===== src/rtl/demux_1x4_sched.sv =====
// ---------------------------------------------------------------------------
// demux_1x4_sched
//
// Sequencing controller for a 1-to-4 demultiplexer. Words arrive on one
// valid/ready stream and are delivered to exactly one of four channels,
// chosen by an explicit destination (addressed mode) or by round-robin over
// the enabled channels. A held word that a round-robin channel does not take
// within TIMEOUT cycles is moved to the next enabled channel.
//
// Parameters:
//   DATA_W   width of the data word
//   TIMEOUT  SEND cycles before a round-robin reroute (1..255)
//
// Ports:
//   clk, rst            clock, synchronous active-high reset
//   in_valid/in_ready   input handshake
//   in_data, in_dest    input word and its destination (addressed mode)
//   mode                0 = addressed, 1 = round-robin (sampled on accept)
//   ch_en               per-channel enable
//   sel                 demux select of the held word
//   out_valid           one-hot per-channel valid
//   out_data            registered word, shared by all channels
//   out_ready           per-channel ready
//   busy                a word is held
//   drop_cnt            saturating count of dropped words
//   dlv_cnt             four 8-bit wrapping delivery counters {ch3..ch0}
//                       (present only with DEMUX_SCHED_STATS_EN)
//
// Optional feature macro: DEMUX_SCHED_STATS_EN
// ---------------------------------------------------------------------------
module demux_1x4_sched #(
    parameter int DATA_W  = 8,
    parameter int TIMEOUT = 15
) (
    input  logic              clk,
    input  logic              rst,
    input  logic              in_valid,
    output logic              in_ready,
    input  logic [DATA_W-1:0] in_data,
    input  logic [1:0]        in_dest,
    input  logic              mode,
    input  logic [3:0]        ch_en,
    output logic [1:0]        sel,
    output logic [3:0]        out_valid,
    output logic [DATA_W-1:0] out_data,
    input  logic [3:0]        out_ready,
    output logic              busy,
    output logic [7:0]        drop_cnt
`ifdef DEMUX_SCHED_STATS_EN
    ,
    output logic [31:0]       dlv_cnt
`endif
);

    typedef enum logic {IDLE, SEND} state_t;

    localparam logic [7:0] TIMEOUT_W = 8'(TIMEOUT);

    state_t            state_q, state_d;
    logic [1:0]        sel_q, sel_d;
    logic [DATA_W-1:0] data_q, data_d;
    logic [7:0]        drop_q, drop_d;
    logic [1:0]        rr_last_q, rr_last_d;
    logic [7:0]        wait_q, wait_d;
    logic              mode_q, mode_d;
    logic [31:0]       dlv_q, dlv_d;

    // Returns {found, index} of the first enabled channel at base+1, base+2,
    // base+3 and, when incl_base is set, base itself (mod 4).
    function automatic logic [2:0] first_en(input logic [3:0] en,
                                            input logic [1:0] base,
                                            input logic       incl_base);
        logic [2:0] r;
        logic [1:0] idx;
        r = 3'b000;
        // Walk from the farthest offset down so the nearest match wins.
        for (int off = 4; off >= 1; off--) begin
            idx = base + 2'(off);
            if (en[idx] && (off != 4 || incl_base)) begin
                r = {1'b1, idx};
            end
        end
        return r;
    endfunction

    logic [7:0] drop_inc;
    logic [7:0] wait_inc;
    logic [2:0] pick;
    logic [1:0] tgt;
    logic       tgt_ok;

    always_comb begin
        // NOTE: every variable gets a default first so no path infers a latch.
        state_d   = state_q;
        sel_d     = sel_q;
        data_d    = data_q;
        drop_d    = drop_q;
        rr_last_d = rr_last_q;
        wait_d    = wait_q;
        mode_d    = mode_q;
        dlv_d     = dlv_q;
        pick      = 3'b000;
        tgt       = in_dest;
        tgt_ok    = 1'b0;
        drop_inc  = (drop_q == 8'hFF) ? drop_q : drop_q + 8'd1;
        wait_inc  = wait_q + 8'd1;

        unique case (state_q)
            IDLE: begin
                if (in_valid) begin
                    if (mode) begin
                        pick   = first_en(ch_en, rr_last_q, 1'b1);
                        tgt    = pick[1:0];
                        tgt_ok = pick[2];
                    end else begin
                        tgt    = in_dest;
                        tgt_ok = ch_en[in_dest];
                    end
                    if (tgt_ok) begin
                        data_d  = in_data;
                        sel_d   = tgt;
                        mode_d  = mode;
                        wait_d  = 8'd0;
                        state_d = SEND;
                    end else begin
                        drop_d  = drop_inc;
                    end
                end
            end
            SEND: begin
                if (out_ready[sel_q]) begin
                    // Delivery beats a same-cycle disable or timeout.
                    state_d = IDLE;
                    wait_d  = 8'd0;
                    if (mode_q) rr_last_d = sel_q;
                    dlv_d[{sel_q, 3'b000} +: 8] = dlv_q[{sel_q, 3'b000} +: 8] + 8'd1;
                end else if (!ch_en[sel_q]) begin
                    state_d = IDLE;
                    wait_d  = 8'd0;
                    drop_d  = drop_inc;
                end else if (mode_q) begin
                    if (wait_inc == TIMEOUT_W) begin
                        // Reroute to the next enabled channel, never the current one.
                        pick   = first_en(ch_en, sel_q, 1'b0);
                        if (pick[2]) sel_d = pick[1:0];
                        wait_d = 8'd0;
                    end else begin
                        wait_d = wait_inc;
                    end
                end else begin
                    // Addressed words never reroute; the counter just saturates.
                    wait_d = (wait_q == TIMEOUT_W) ? wait_q : wait_inc;
                end
            end
            default: state_d = IDLE;
        endcase
    end

    always_ff @(posedge clk) begin
        // NOTE: state registers use non-blocking assignments so every flop
        // samples its pre-edge inputs regardless of statement order.
        if (rst) begin
            state_q   <= IDLE;
            sel_q     <= 2'd0;
            data_q    <= '0;
            drop_q    <= 8'd0;
            rr_last_q <= 2'd3;
            wait_q    <= 8'd0;
            mode_q    <= 1'b0;
            dlv_q     <= 32'd0;
        end else begin
            state_q   <= state_d;
            sel_q     <= sel_d;
            data_q    <= data_d;
            drop_q    <= drop_d;
            rr_last_q <= rr_last_d;
            wait_q    <= wait_d;
            mode_q    <= mode_d;
            dlv_q     <= dlv_d;
        end
    end

    assign in_ready  = (state_q == IDLE) && !rst;
    assign busy      = (state_q == SEND);
    assign out_valid = busy ? (4'b0001 << sel_q) : 4'b0000;
    assign sel       = sel_q;
    assign out_data  = data_q;
    assign drop_cnt  = drop_q;

`ifdef DEMUX_SCHED_STATS_EN
    assign dlv_cnt = dlv_q;
`else
    // Delivery counters are only observable with the statistics port.
    logic unused_dlv;
    assign unused_dlv = ^dlv_q;
`endif

endmodule

===== config.mk =====
export PLATFORM = asap7
export DESIGN_NAME = demux_1x4_sched
export DESIGN_NICKNAME = d
export VERILOG_FILES = /design/src/rtl/demux_1x4_sched.sv
export SDC_FILE = /design/constraint.sdc
export NUM_CORES = 1
export LEC_CHECK = 0
export ABC_AREA = 1
export BUFFER_PORTS_ARGS = -buffer_cell BUFx2_ASAP7_75t_R
export CAP_MARGIN = 5
export CORE_MARGIN = 1.2
export CORE_UTILIZATION = 52
export CORNER = WC
export CTS_CLUSTER_SIZE = 12
export DETAILED_ROUTE_END_ITERATION = 7
export GPL_TIMING_DRIVEN = 0
export MAX_ROUTING_LAYER = M5
export PLACE_DENSITY = 0.82
export SYNTH_ARGS = -nofsm -noshare
export SYNTH_HDL_FRONTEND = slang
export SYNTH_SLANG_ARGS = --single-unit

===== constraint.sdc =====
# times in ps, capacitances in fF
create_clock -name clk -period 390 [get_ports clk]
set_input_delay 39 -clock clk [delete_from_list [all_inputs] [get_ports clk]]
set_output_delay 39 -clock clk [all_outputs]
set_load 5 [all_outputs]

==> results of run 1 <==
-- sequential cells by signal, indices dropped and copies added (netlist names) --
name and flops:
rr_last_q 2, busy 1, mode_q 1, drop_cnt 8, sel 2, out_data 8, wait_q 8
-- cells by family (layout without fill, tap and decap cells) --
family	count (synthesis)	in the layout	synth area share, %
xor gates and xnor gates	9	9	4.04
buffers and inverters	64	160	10.7
and+or+nand+nor	116	116	35.3
AOI/OAI and AO/OA	85	85	25.5
DFF	30	30	24.5
-- repair_timing --
item | in CTS | in global routing
pin swaps | 33 | 9
gates resized for setup | 21 | 3
cloned | 2 | 1
setup endpoints to repair | 23 | 24
hold buffers | 1 | 0
endpoints found under the hold margin | 1 | 0
setup buffers | 31 | 10
-- critical path, cell delays in order (launching register included) --
cell and delay (ps):
DFFHQNx1 100, BUFx3 43, INVx5 15, NAND2x2 14
OAI22x1 22, NOR2x1 34, AOI21x1 36, AO21x2 39
NOR2x2 27, BUFx6f 40, AO21x1 41, NOR2x2 15
-- power by group through the flow --
| stage | clock, uW | sequential, uW | combinational, uW |
|---|---|---|---|
| detailed placement | 0 | 81.4 | 73.2 |
| global placement | 0 | 81.4 | 72.5 |
| floorplan | 0 | 81.2 | 60.4 |
| finish | 68.7 | 78.0 | 85.6 |
| CTS | 69.2 | 78.0 | 82.7 |
| global route | 71.3 | 78.2 | 89.6 |
-- through the flow --
step	setup TNS [ps]	util, %	std cells
floorplan	-596	-	304
global placement	-951	61.3	407
detailed placement	-1023	61.3	407
CTS	-745	67.5	449
global route	-1090	68.9	460
finish	-804	68.9	460
-- synthesized netlist by cell type --
cell type	count	share of area, %
XOR2x2	8	3.6
BUFx6f	2	0.82
AO21x1	15	3.7
AOI211x1	2	0.98
NOR3x1	1	0.45
NAND2x1	19	4.6
AND2x2	20	4.9
AO21x2	2	0.57
OR2x2	1	0.24
DFFHQNx1	30	24
XNOR2x2	1	0.45
OAI21x1	20	6.5
AOI21x1	12	3.9
NOR2x2	12	4.9
OR3x1	4	0.98
INVx4	1	0.24
NAND2x2	11	4.5
INVx2	5	0.82
NAND3x1	4	1.8
NAND3x2	2	1.6
BUFx2	5	1.0
INVx3	1	0.20
AND3x1	12	2.9
BUFx12f	2	1.5
NOR3x2	1	0.82
OR5x1	1	0.33
AND2x4	2	0.82
OAI22x1	1	0.41
AND4x1	1	0.29
BUFx3	2	0.49
INVx1	46	5.6
OA21x2	33	9.4
NOR2x1	25	6.1
-- layout make-up --
class	instances	area (um2)	share of cell area (%)
plain buffers	11	1.39	3.02
clock buffers	8	1.12	2.45
inverters	53	2.52	5.50
multi-input cells	210	23.5	51.2
flip-flops and latches	30	8.75	19.1
well taps	60	1.75	3.82
repair buffers	88	6.84	14.9
-- layer usage --
layer  vias up  track usage (%)
M7           -                -
M6           0                -
M5           0             2.98
M4          31             2.40
M3         109             16.3
M2        1435             16.1
M1        1153                -
-- worst max-delay path by stage --
| stage | end | cells past startpoint |
|---|---|---|
| after CTS | drop_cnt[6]$_SDFFE_PP0P_ | 10 |
| after detailed placement | wait_q[4]$_SDFFE_PP0P_ | 10 |
| final | drop_cnt[4]$_SDFFE_PP0P_ | 11 |
| after floorplan | wait_q[4]$_SDFFE_PP0P_ | 10 |
| after global placement | wait_q[4]$_SDFFE_PP0P_ | 10 |
| after global routing | drop_cnt[4]$_SDFFE_PP0P_ | 11 |
==> results.cfg, run 1 <==
[yosys]
ys_warn_count = 1
ys_seq_elements = 30
synth_area_per_cell_um2 = 0.118
synth_cells = 304
synth_area_um2 = 35.8
synth_nets = 326
ys_seq_area_share_pct = 24.5
ys_types = 33

[drt]
drc_errors = 0
drt-total-wl_um = 696
top_layer_used = M5
route.m3.wl_um = 358
wl_m2_um = 260
wire_per_inst_um = 1.51
wl_m4_um = 47
viasPerCell = 5.93
vias = 2728
ant_nets = 0
first_pass_iters = 2
drt_iter0_drc = 19

[grt]
grt.total_usage_pct = 10.1
grt_pass1_wl_um = 1140
grt_max_degree = 11
grt_pass1_vias = 2719
overflow = 0

[critical_path]
startpoint_type = register
reg2reg_to = drop_cnt[4]$_SDFFE_PP0P_
critPathArrivalTime_ps = 507
startpoint = sel[0]$_SDFFE_PP0P_
crit_path_max_fanout = 5
critical_path_class = register to register
required_ps = 447
end_kind = register
r2r_setup_slack_ps = -60
r2r-start = sel[0]$_SDFFE_PP0P_
reg2regPathDepth = 11

[finish]
fill_cells = 349
drive_above_1_share_pct = 53.5
area_growth_pct = 28.2
fin_area_um2 = 45.8
nets = 421
layout_commonest_cell = BUFx2
final_cell_mix = BUFx2 (85), INVx1 (43), OA21x2 (33)
diodes = 0

[timing]
maxSlewViolCount = 0
fmax_ghz = 2.22
maxSlewHeadroom_pct = 68.5
rsz0062_at_grt = yes
fin_crit_ps = 450
final-setup-viol-count = 21
timing.hold.ws_ps = 5.20
worst-slew-pin-transition_ps = 101
fin_ws_ps = -60.2
fin_crit_sh_pct = 115
hold_viol_final = 0
fin_skew_ps = 6.12

[die]
rows = 30
io_pins = 46
core_um2 = 66.5
dieWidth_um = 10.7
start_util_pct = 53.8
die-height_um = 10.7
die-area_um2 = 114

[clocking]
ctsRootBufferMaster = BUFx2
numClockSinks = 30
cts_buffers = 5
htreeDepth = 2
cts_tree = done
cts_max_path_buffers = 2
clk_pin_slew_ps = 48
insertion_delay_ps = 77

[placement]
place_ws_ps = -74.8
dpl_cell_area_um2 = 40.8
gp_congestion = 0.610
dpl.hpwl_um = 505
numPortBuffers = 43

[pwr]
power_uw = 232
power_density_mw_per_mm2 = 5070
p_int_uw = 157
combPwrFrac_pct = 36.9
ir_drop_uv = 1580
switching_power_uw = 75.0
p_sw_share_pct = 32.3
p_leak_uw = 0.634
clockPowerShare_pct = 29.6
seqPwrFrac_pct = 33.6

[min_path]
hold_path_depth = 2
hp-class = primary input to register
min_from = mode
min_to = mode_q$_SDFFE_PP0P_

[status]
violations = negative setup slack
status = finished, violations left

[job]
cap_violations = 0
Note: power is estimated with default switching activity, not from simulation.
==> inputs of run 2 (changes only) <==
==> config.mk (replaced) <==
export PLATFORM = asap7
export DESIGN_NAME = demux_1x4_sched
export DESIGN_NICKNAME = d
export VERILOG_FILES = /design/src/rtl/demux_1x4_sched.sv
export SDC_FILE = /design/constraint.sdc
export NUM_CORES = 1
export LEC_CHECK = 0
export BUFFER_PORTS_ARGS = -buffer_cell BUFx2_ASAP7_75t_R
export CAP_MARGIN = 5
export CORE_UTILIZATION = 51
export CORNER = WC
export CTS_CLUSTER_SIZE = 12
export DETAILED_ROUTE_END_ITERATION = 7
export GPL_TIMING_DRIVEN = 0
export MAX_ROUTING_LAYER = M5
export PLACE_DENSITY = 0.81
export SYNTH_ARGS = -nofsm -noshare
export SYNTH_HDL_FRONTEND = slang
export SYNTH_SLANG_ARGS = --single-unit
==> run 2 against run 1 <==
Effect of this change:
- final cell count shrank 10%
- sequential power grew 2.9%
- fmax shrank 0.77%
- largest power group unchanged
- wire length is the same
- the flow still finishes with violations (negative setup slack)
- sequential share of layout area grew 2.6 points
- register-to-register slack lost 3 ps
==> results.cfg, run 2 <==
[status]
status = finished, violations left
violations = negative setup slack

[die]
die-area_um2 = 102
core_um2 = 63.0
dieWidth_um = 10.1
start_util_pct = 52.9
die-height_um = 10.1
io_pins = 46
rows = 29

[job]
cap_violations = 0

[critical_path]
crit_top_cell = BUFx6f
end_kind = register
path_depth = 9
startpoint_type = register
cp_cell_sequence = BUFx6f -> NAND2x1 -> OA211x2 -> OA221x2 -> AO221x1 -> BUFx6f -> BUFx6f -> AO21x1 -> AO32x1
critical_path_class = register to register
slowest_stage = DFFHQNx1
required_ps = 469
critPathBufInv = 3
max_stage_delay_ps = 97
critPathArrivalTime_ps = 533
r2r-start = sel[1]$_SDFFE_PP0P_
startpoint = sel[1]$_SDFFE_PP0P_
reg2regPathDepth = 9
critPathTopFamily = compound AO/OA/AOI/OAI gates
crit_path_max_fanout = 7

[finish]
drive_above_1_share_pct = 45.9
diodes = 0
register_area_um2 = 8.75
fin_area_um2 = 40.4
fill_cells = 348
area_growth_pct = 21.4
final_cell_mix = BUFx2 (79), INVx1 (40), DFFHQNx1 (30)
layout_commonest_cell = BUFx2
nets = 376
multiInputGateArea_um2 = 19.8

[timing]
maxSlewHeadroom_pct = 69.3
setup_tns_ps = -756
fmax_ghz = 2.20
hold_viol_final = 0
fin_ws_ps = -63.7
worst-slew-pin-transition_ps = 98.3
fin_crit_ps = 454
rsz0062_at_grt = yes
fin_skew_ps = 9.92
fin_crit_sh_pct = 116
maxSlewViolCount = 0
final-setup-viol-count = 19

[yosys]
synth_top_area_share_pct = 26.3
ys_types = 31
ys_seq_elements = 30
synth_area_per_cell_um2 = 0.113
ys_warn_count = 1
synth.area.top_cells = DFFHQNx1 (26%), OA211x2 (8.1%), AO21x1 (6.8%)
synth_nets = 317
synth_cells = 295
yosysTopAreaCell = DFFHQNx1
ys_seq_area_share_pct = 26.3
synth_area_um2 = 33.3
synth-main-ff-cell = DFFHQNx1
yosysMostFrequentCell = INVx1
async_flop_share_pct = 0
synthTopCellsByCount = INVx1 (42), DFFHQNx1 (30), AO21x1 (26), BUFx2 (26), OA211x2 (23)

[min_path]
hp-class = primary input to register
min_from = in_data[4]
hold_path_depth = 2

[drt]
drc_errors = 0
wire_per_inst_um = 1.69
first_pass_iters = 4
vias = 2821
viasPerCell = 6.83
drt_iter0_drc = 61
drt-total-wl_um = 696
ant_nets = 0

[grt]
overflow = 0
grt.total_usage_pct = 11.0
grt_pass1_vias = 2651
grt_max_degree = 11
grt_pass1_wl_um = 1130

[placement]
gp_congestion = 0.592
dpl_cell_area_um2 = 38.4
numPortBuffers = 43
dpl.hpwl_um = 513

[pwr]
p_leak_uw = 0.502
power_density_mw_per_mm2 = 6020
ir_drop_uv = 2110
power_uw = 243

[clocking]
ctsRootBufferMaster = BUFx2
clk_pin_slew_ps = 53
cts_max_path_buffers = 2
insertion_delay_ps = 78
cts_tree = done
numClockSinks = 30
cts_buffers = 5
htreeDepth = 2
-- run 2: cell count changes after synthesis, sizes merged, moves of 10 or more --
cell and delta:
NAND2 -13, OR3 +12, AND2 -12, OA21 -28
AOI21 -11, NOR2 -26, OAI21 -14, BUF +27
INV -10, OA211 +23
-- run 2: cell families after synthesis --
| logic type | count (synthesis) | share of synthesized area [%] |
|---|---|---|
| buffers and inverters | 81 | 15.1 |
| AND/OR/NAND/NOR | 100 | 27.7 |
| XOR/XNOR | 1 | 0.481 |
| AO/OA/AOI/OAI | 83 | 30.5 |
| flip-flops | 30 | 26.3 |
-- run 2: stage by stage --
| step | instances | setup WS [ps] | utilization (%) | hold slack (ps) |
|---|---|---|---|---|
| after floorplan | 295 | -50.6 | - | 71.8 |
| after global placement | 396 | -68.9 | 61.0 | 80.5 |
| after detailed placement | 396 | -68.9 | 61.0 | 83.1 |
| after CTS | 415 | -61.0 | 64.4 | 13.6 |
| after global routing | 413 | -76.0 | 64.2 | 0.570 |
| final | 413 | -63.7 | 64.2 | 5.14 |
-- run 2: timing repair --
action / CTS / global route
hold buffers: 1 / 2
gates resized for setup: 9 / 4
endpoints found under the hold margin: 1 / 2
setup endpoints to repair: 21 / 31
pin swaps: 14 / 8
setup buffers: 13 / 6
gates cloned: 2 / 1
-- run 2: path summary, 6_finish.rpt --
| path | endpoint | slack, ps |
|---|---|---|
| worst min-delay path | out_data[4]$_SDFFE_PP0P_ | 5 |
| worst max-delay path | wait_q[6]$_SDFFE_PP0P_ | -64 |
| worst max register to register | wait_q[6]$_SDFFE_PP0P_ | -64 |
| worst min register to register | drop_cnt[7]$_SDFFE_PP0P_ | 90 |
-- run 2: power by group --
group	leakage (uW)	internal, uW	switching, uW
combinational	0.400	45.3	47.0
sequential	0.0804	77.7	2.50
clock	0.0207	42.3	28.0
-- run 2: final cells by class --
type / count / area share, %
buffer: 22 / 4.83
tap: 58 / 4.18
multi-input combinational: 184 / 48.9
sequential: 30 / 21.6
timing repair buffer: 68 / 12.8
inverter: 43 / 4.83
clock buffer: 8 / 2.78
-- run 2: layer usage --
metal | GRT usage (%) | vias to the layer above | routed length, um
M4 | 1.78 | 31 | 50
M2 | 18.7 | 1504 | 267
M5 | 3.25 | 0 | 31
M6 | - | 0 | 0
M7 | - | - | 0
M1 | - | 1135 | -
M3 | 17.4 | 151 | 347
==> inputs of run 3 (changes only) <==
--- a/config.mk
+++ b/config.mk
@@ -13,7 +13,7 @@
 export DETAILED_ROUTE_END_ITERATION = 7
 export GPL_TIMING_DRIVEN = 0
 export MAX_ROUTING_LAYER = M5
-export PLACE_DENSITY = 0.81
+export PLACE_DENSITY = 0.75
 export SYNTH_ARGS = -nofsm -noshare
 export SYNTH_HDL_FRONTEND = slang
 export SYNTH_SLANG_ARGS = --single-unit
==> run 3 against run 2 <==
Effect of this change:
- the flow still finishes with violations (negative setup slack)
- clock power decreased by 31%
- worst hold slack better by 10 ps
- fmax increased by 1.9%
- sequential power is essentially flat
==> results.cfg, run 3 (synthesized netlist as in run 2, its figures left out) <==
[die]
die-area_um2 = 102
rows = 29
core_um2 = 63.0
io_pins = 46
die-height_um = 10.1
dieWidth_um = 10.1
start_util_pct = 52.9

[timing]
fin_ws_ps = -55.4
fin_crit_ps = 445
fin_crit_sh_pct = 114
maxSlewHeadroom_pct = 70.3
rsz0062_at_grt = yes
maxSlewViolCount = 0
timing.hold.ws_ps = 15.6
fin_skew_ps = 7.01
worst-slew-pin-transition_ps = 95.0
setup_tns_ps = -734
hold_viol_final = 0
final-setup-viol-count = 18
fmax_ghz = 2.25

[grt]
top_usage_layer = M2
grtUsagem3_pct = 17.5
m2_usage_pct = 18.9
m4_usage_pct = 1.99
overflow = 0
grt_pass1_wl_um = 1140
grt.total_usage_pct = 11.2
grt_pass1_vias = 2635
grt_max_degree = 11

[clocking]
insertion_delay_ps = 75
ctsRootBufferMaster = BUFx2
cts_tree = done
clk_pin_slew_ps = 46
cts_max_path_buffers = 2
numClockSinks = 30
htreeDepth = 2
cts_buffers = 5

[critical_path]
max_stage_delay_ps = 86
critPathArrivalTime_ps = 519
critical_path_class = register to register
crit_top_cell = BUFx6f
crit_path_max_fanout = 8
slowest_stage = DFFHQNx1
required_ps = 463
critPathBufInv = 3
critPathTopFamily = compound AO/OA/AOI/OAI gates
end_kind = register
reg2regPathDepth = 9
startpoint_type = register
path_depth = 9
cp_cell_sequence = BUFx6f -> NAND2x1 -> OA211x2 -> OA221x2 -> AO221x1 -> BUFx6f -> BUFx6f -> AO21x1 -> AO32x1

[drt]
drc_errors = 0
wire_per_inst_um = 1.63
vias = 2800
ant_nets = 0
first_pass_iters = 5
drt_iter0_drc = 85
viasPerCell = 6.56
drt-total-wl_um = 697

[finish]
nets = 390
drive_above_1_share_pct = 48.0
final_cells = 427
area_growth_pct = 24.2
final_cell_mix = BUFx2 (89), INVx1 (41), DFFHQNx1 (30)
diodes = 0
layout_commonest_cell = BUFx2

[pwr]
clockPowerShare_pct = 21.5
power_density_mw_per_mm2 = 5480
ir_drop_uv = 1610
p_int_uw = 151
seqPwrFrac_pct = 35.3
combPwrFrac_pct = 43.2
p_leak_uw = 0.522
switching_power_uw = 75.1
p_sw_share_pct = 33.1

[placement]
dpl.cell_count = 396
dpl.hpwl_um = 508
gp_congestion = 0.596
numPortBuffers = 43

[status]
status = finished, violations left
violations = negative setup slack

[min_path]
hp-class = primary input to register
hold_path_depth = 3

[job]
cap_violations = 0
[run 3: through the flow]
| stage | worst slack [ps] | utilization [%] | power [uW] | instance area, um2 |
|---|---|---|---|---|
| 5_1_grt | -64.4 | 65.7 | 235 | 41.4 |
| 3_3_place_gp | -71.5 | 61.0 | 168 | 38.4 |
| 2_1_floorplan | -50.6 | - | 154 | 33.6 |
| 4_1_cts | -56.1 | 64.9 | 222 | 40.9 |
| 3_5_place_dp | -71.8 | 61.0 | 168 | 38.4 |
| 6_report | -55.4 | 65.7 | 227 | 41.4 |
[run 3: final timing paths]
| kind | start | end | slack, ps |
|---|---|---|---|
| max | sel[1]$_SDFFE_PP0P_ | wait_q[4]$_SDFFE_PP0P_ | -55 |
| min | rst | drop_cnt[7]$_SDFFE_PP0P_ | 16 |
| max reg2reg | sel[1]$_SDFFE_PP0P_ | wait_q[4]$_SDFFE_PP0P_ | -55 |
| min reg2reg | drop_cnt[7]$_SDFFE_PP0P_ | drop_cnt[7]$_SDFFE_PP0P_ | 86 |
[run 3: area by class of cell]
cell class,instances,area (um2)
Buffer,28,2.42
Clock buffer,8,0.758
Fill cell,378,21.6
Inverter,43,1.94
Multi-Input combinational cell,184,19.8
Sequential cell,30,8.75
Tap cell,58,1.69
Timing Repair Buffer,76,5.99
[run 3: repair_timing]
action | in CTS | in global routing
endpoints found under the setup margin | 21 | 31
pin swaps | 3 | 21
endpoints found under the hold margin | 1 | 1
gates resized for setup | 5 | 8
gates cloned | 1 | 2
setup buffers | 17 | 11
hold buffers | 1 | 1
[run 3: routing by layer]
layer / up-vias / routed length [um]
M7: - / 0
M6: 0 / 0
M5: 0 / 33
M4: 34 / 44
M3: 139 / 346
M2: 1464 / 273
M1: 1163 / -
[run 3: power groups by stage]
stage	combinational [uW]	clock, uW	sequential [uW]
after floorplan	70.1	0	83.5
after global placement	84.0	0	83.9
after detailed placement	84.3	0	83.9
after CTS	92.5	49.1	80.1
after global routing	102	52.5	80.3
final	98.0	48.8	80.1
[run 3: worst register-to-register path, stage delays in order (launching register included)]
cell,delay [ps]
DFFHQNx1,86
BUFx6f,35
NAND2x1,13
OA211x2,60
OA221x2,61
AO221x1,55
BUFx6f,34
BUFx6f,26
AO21x1,33
AO32x1,43
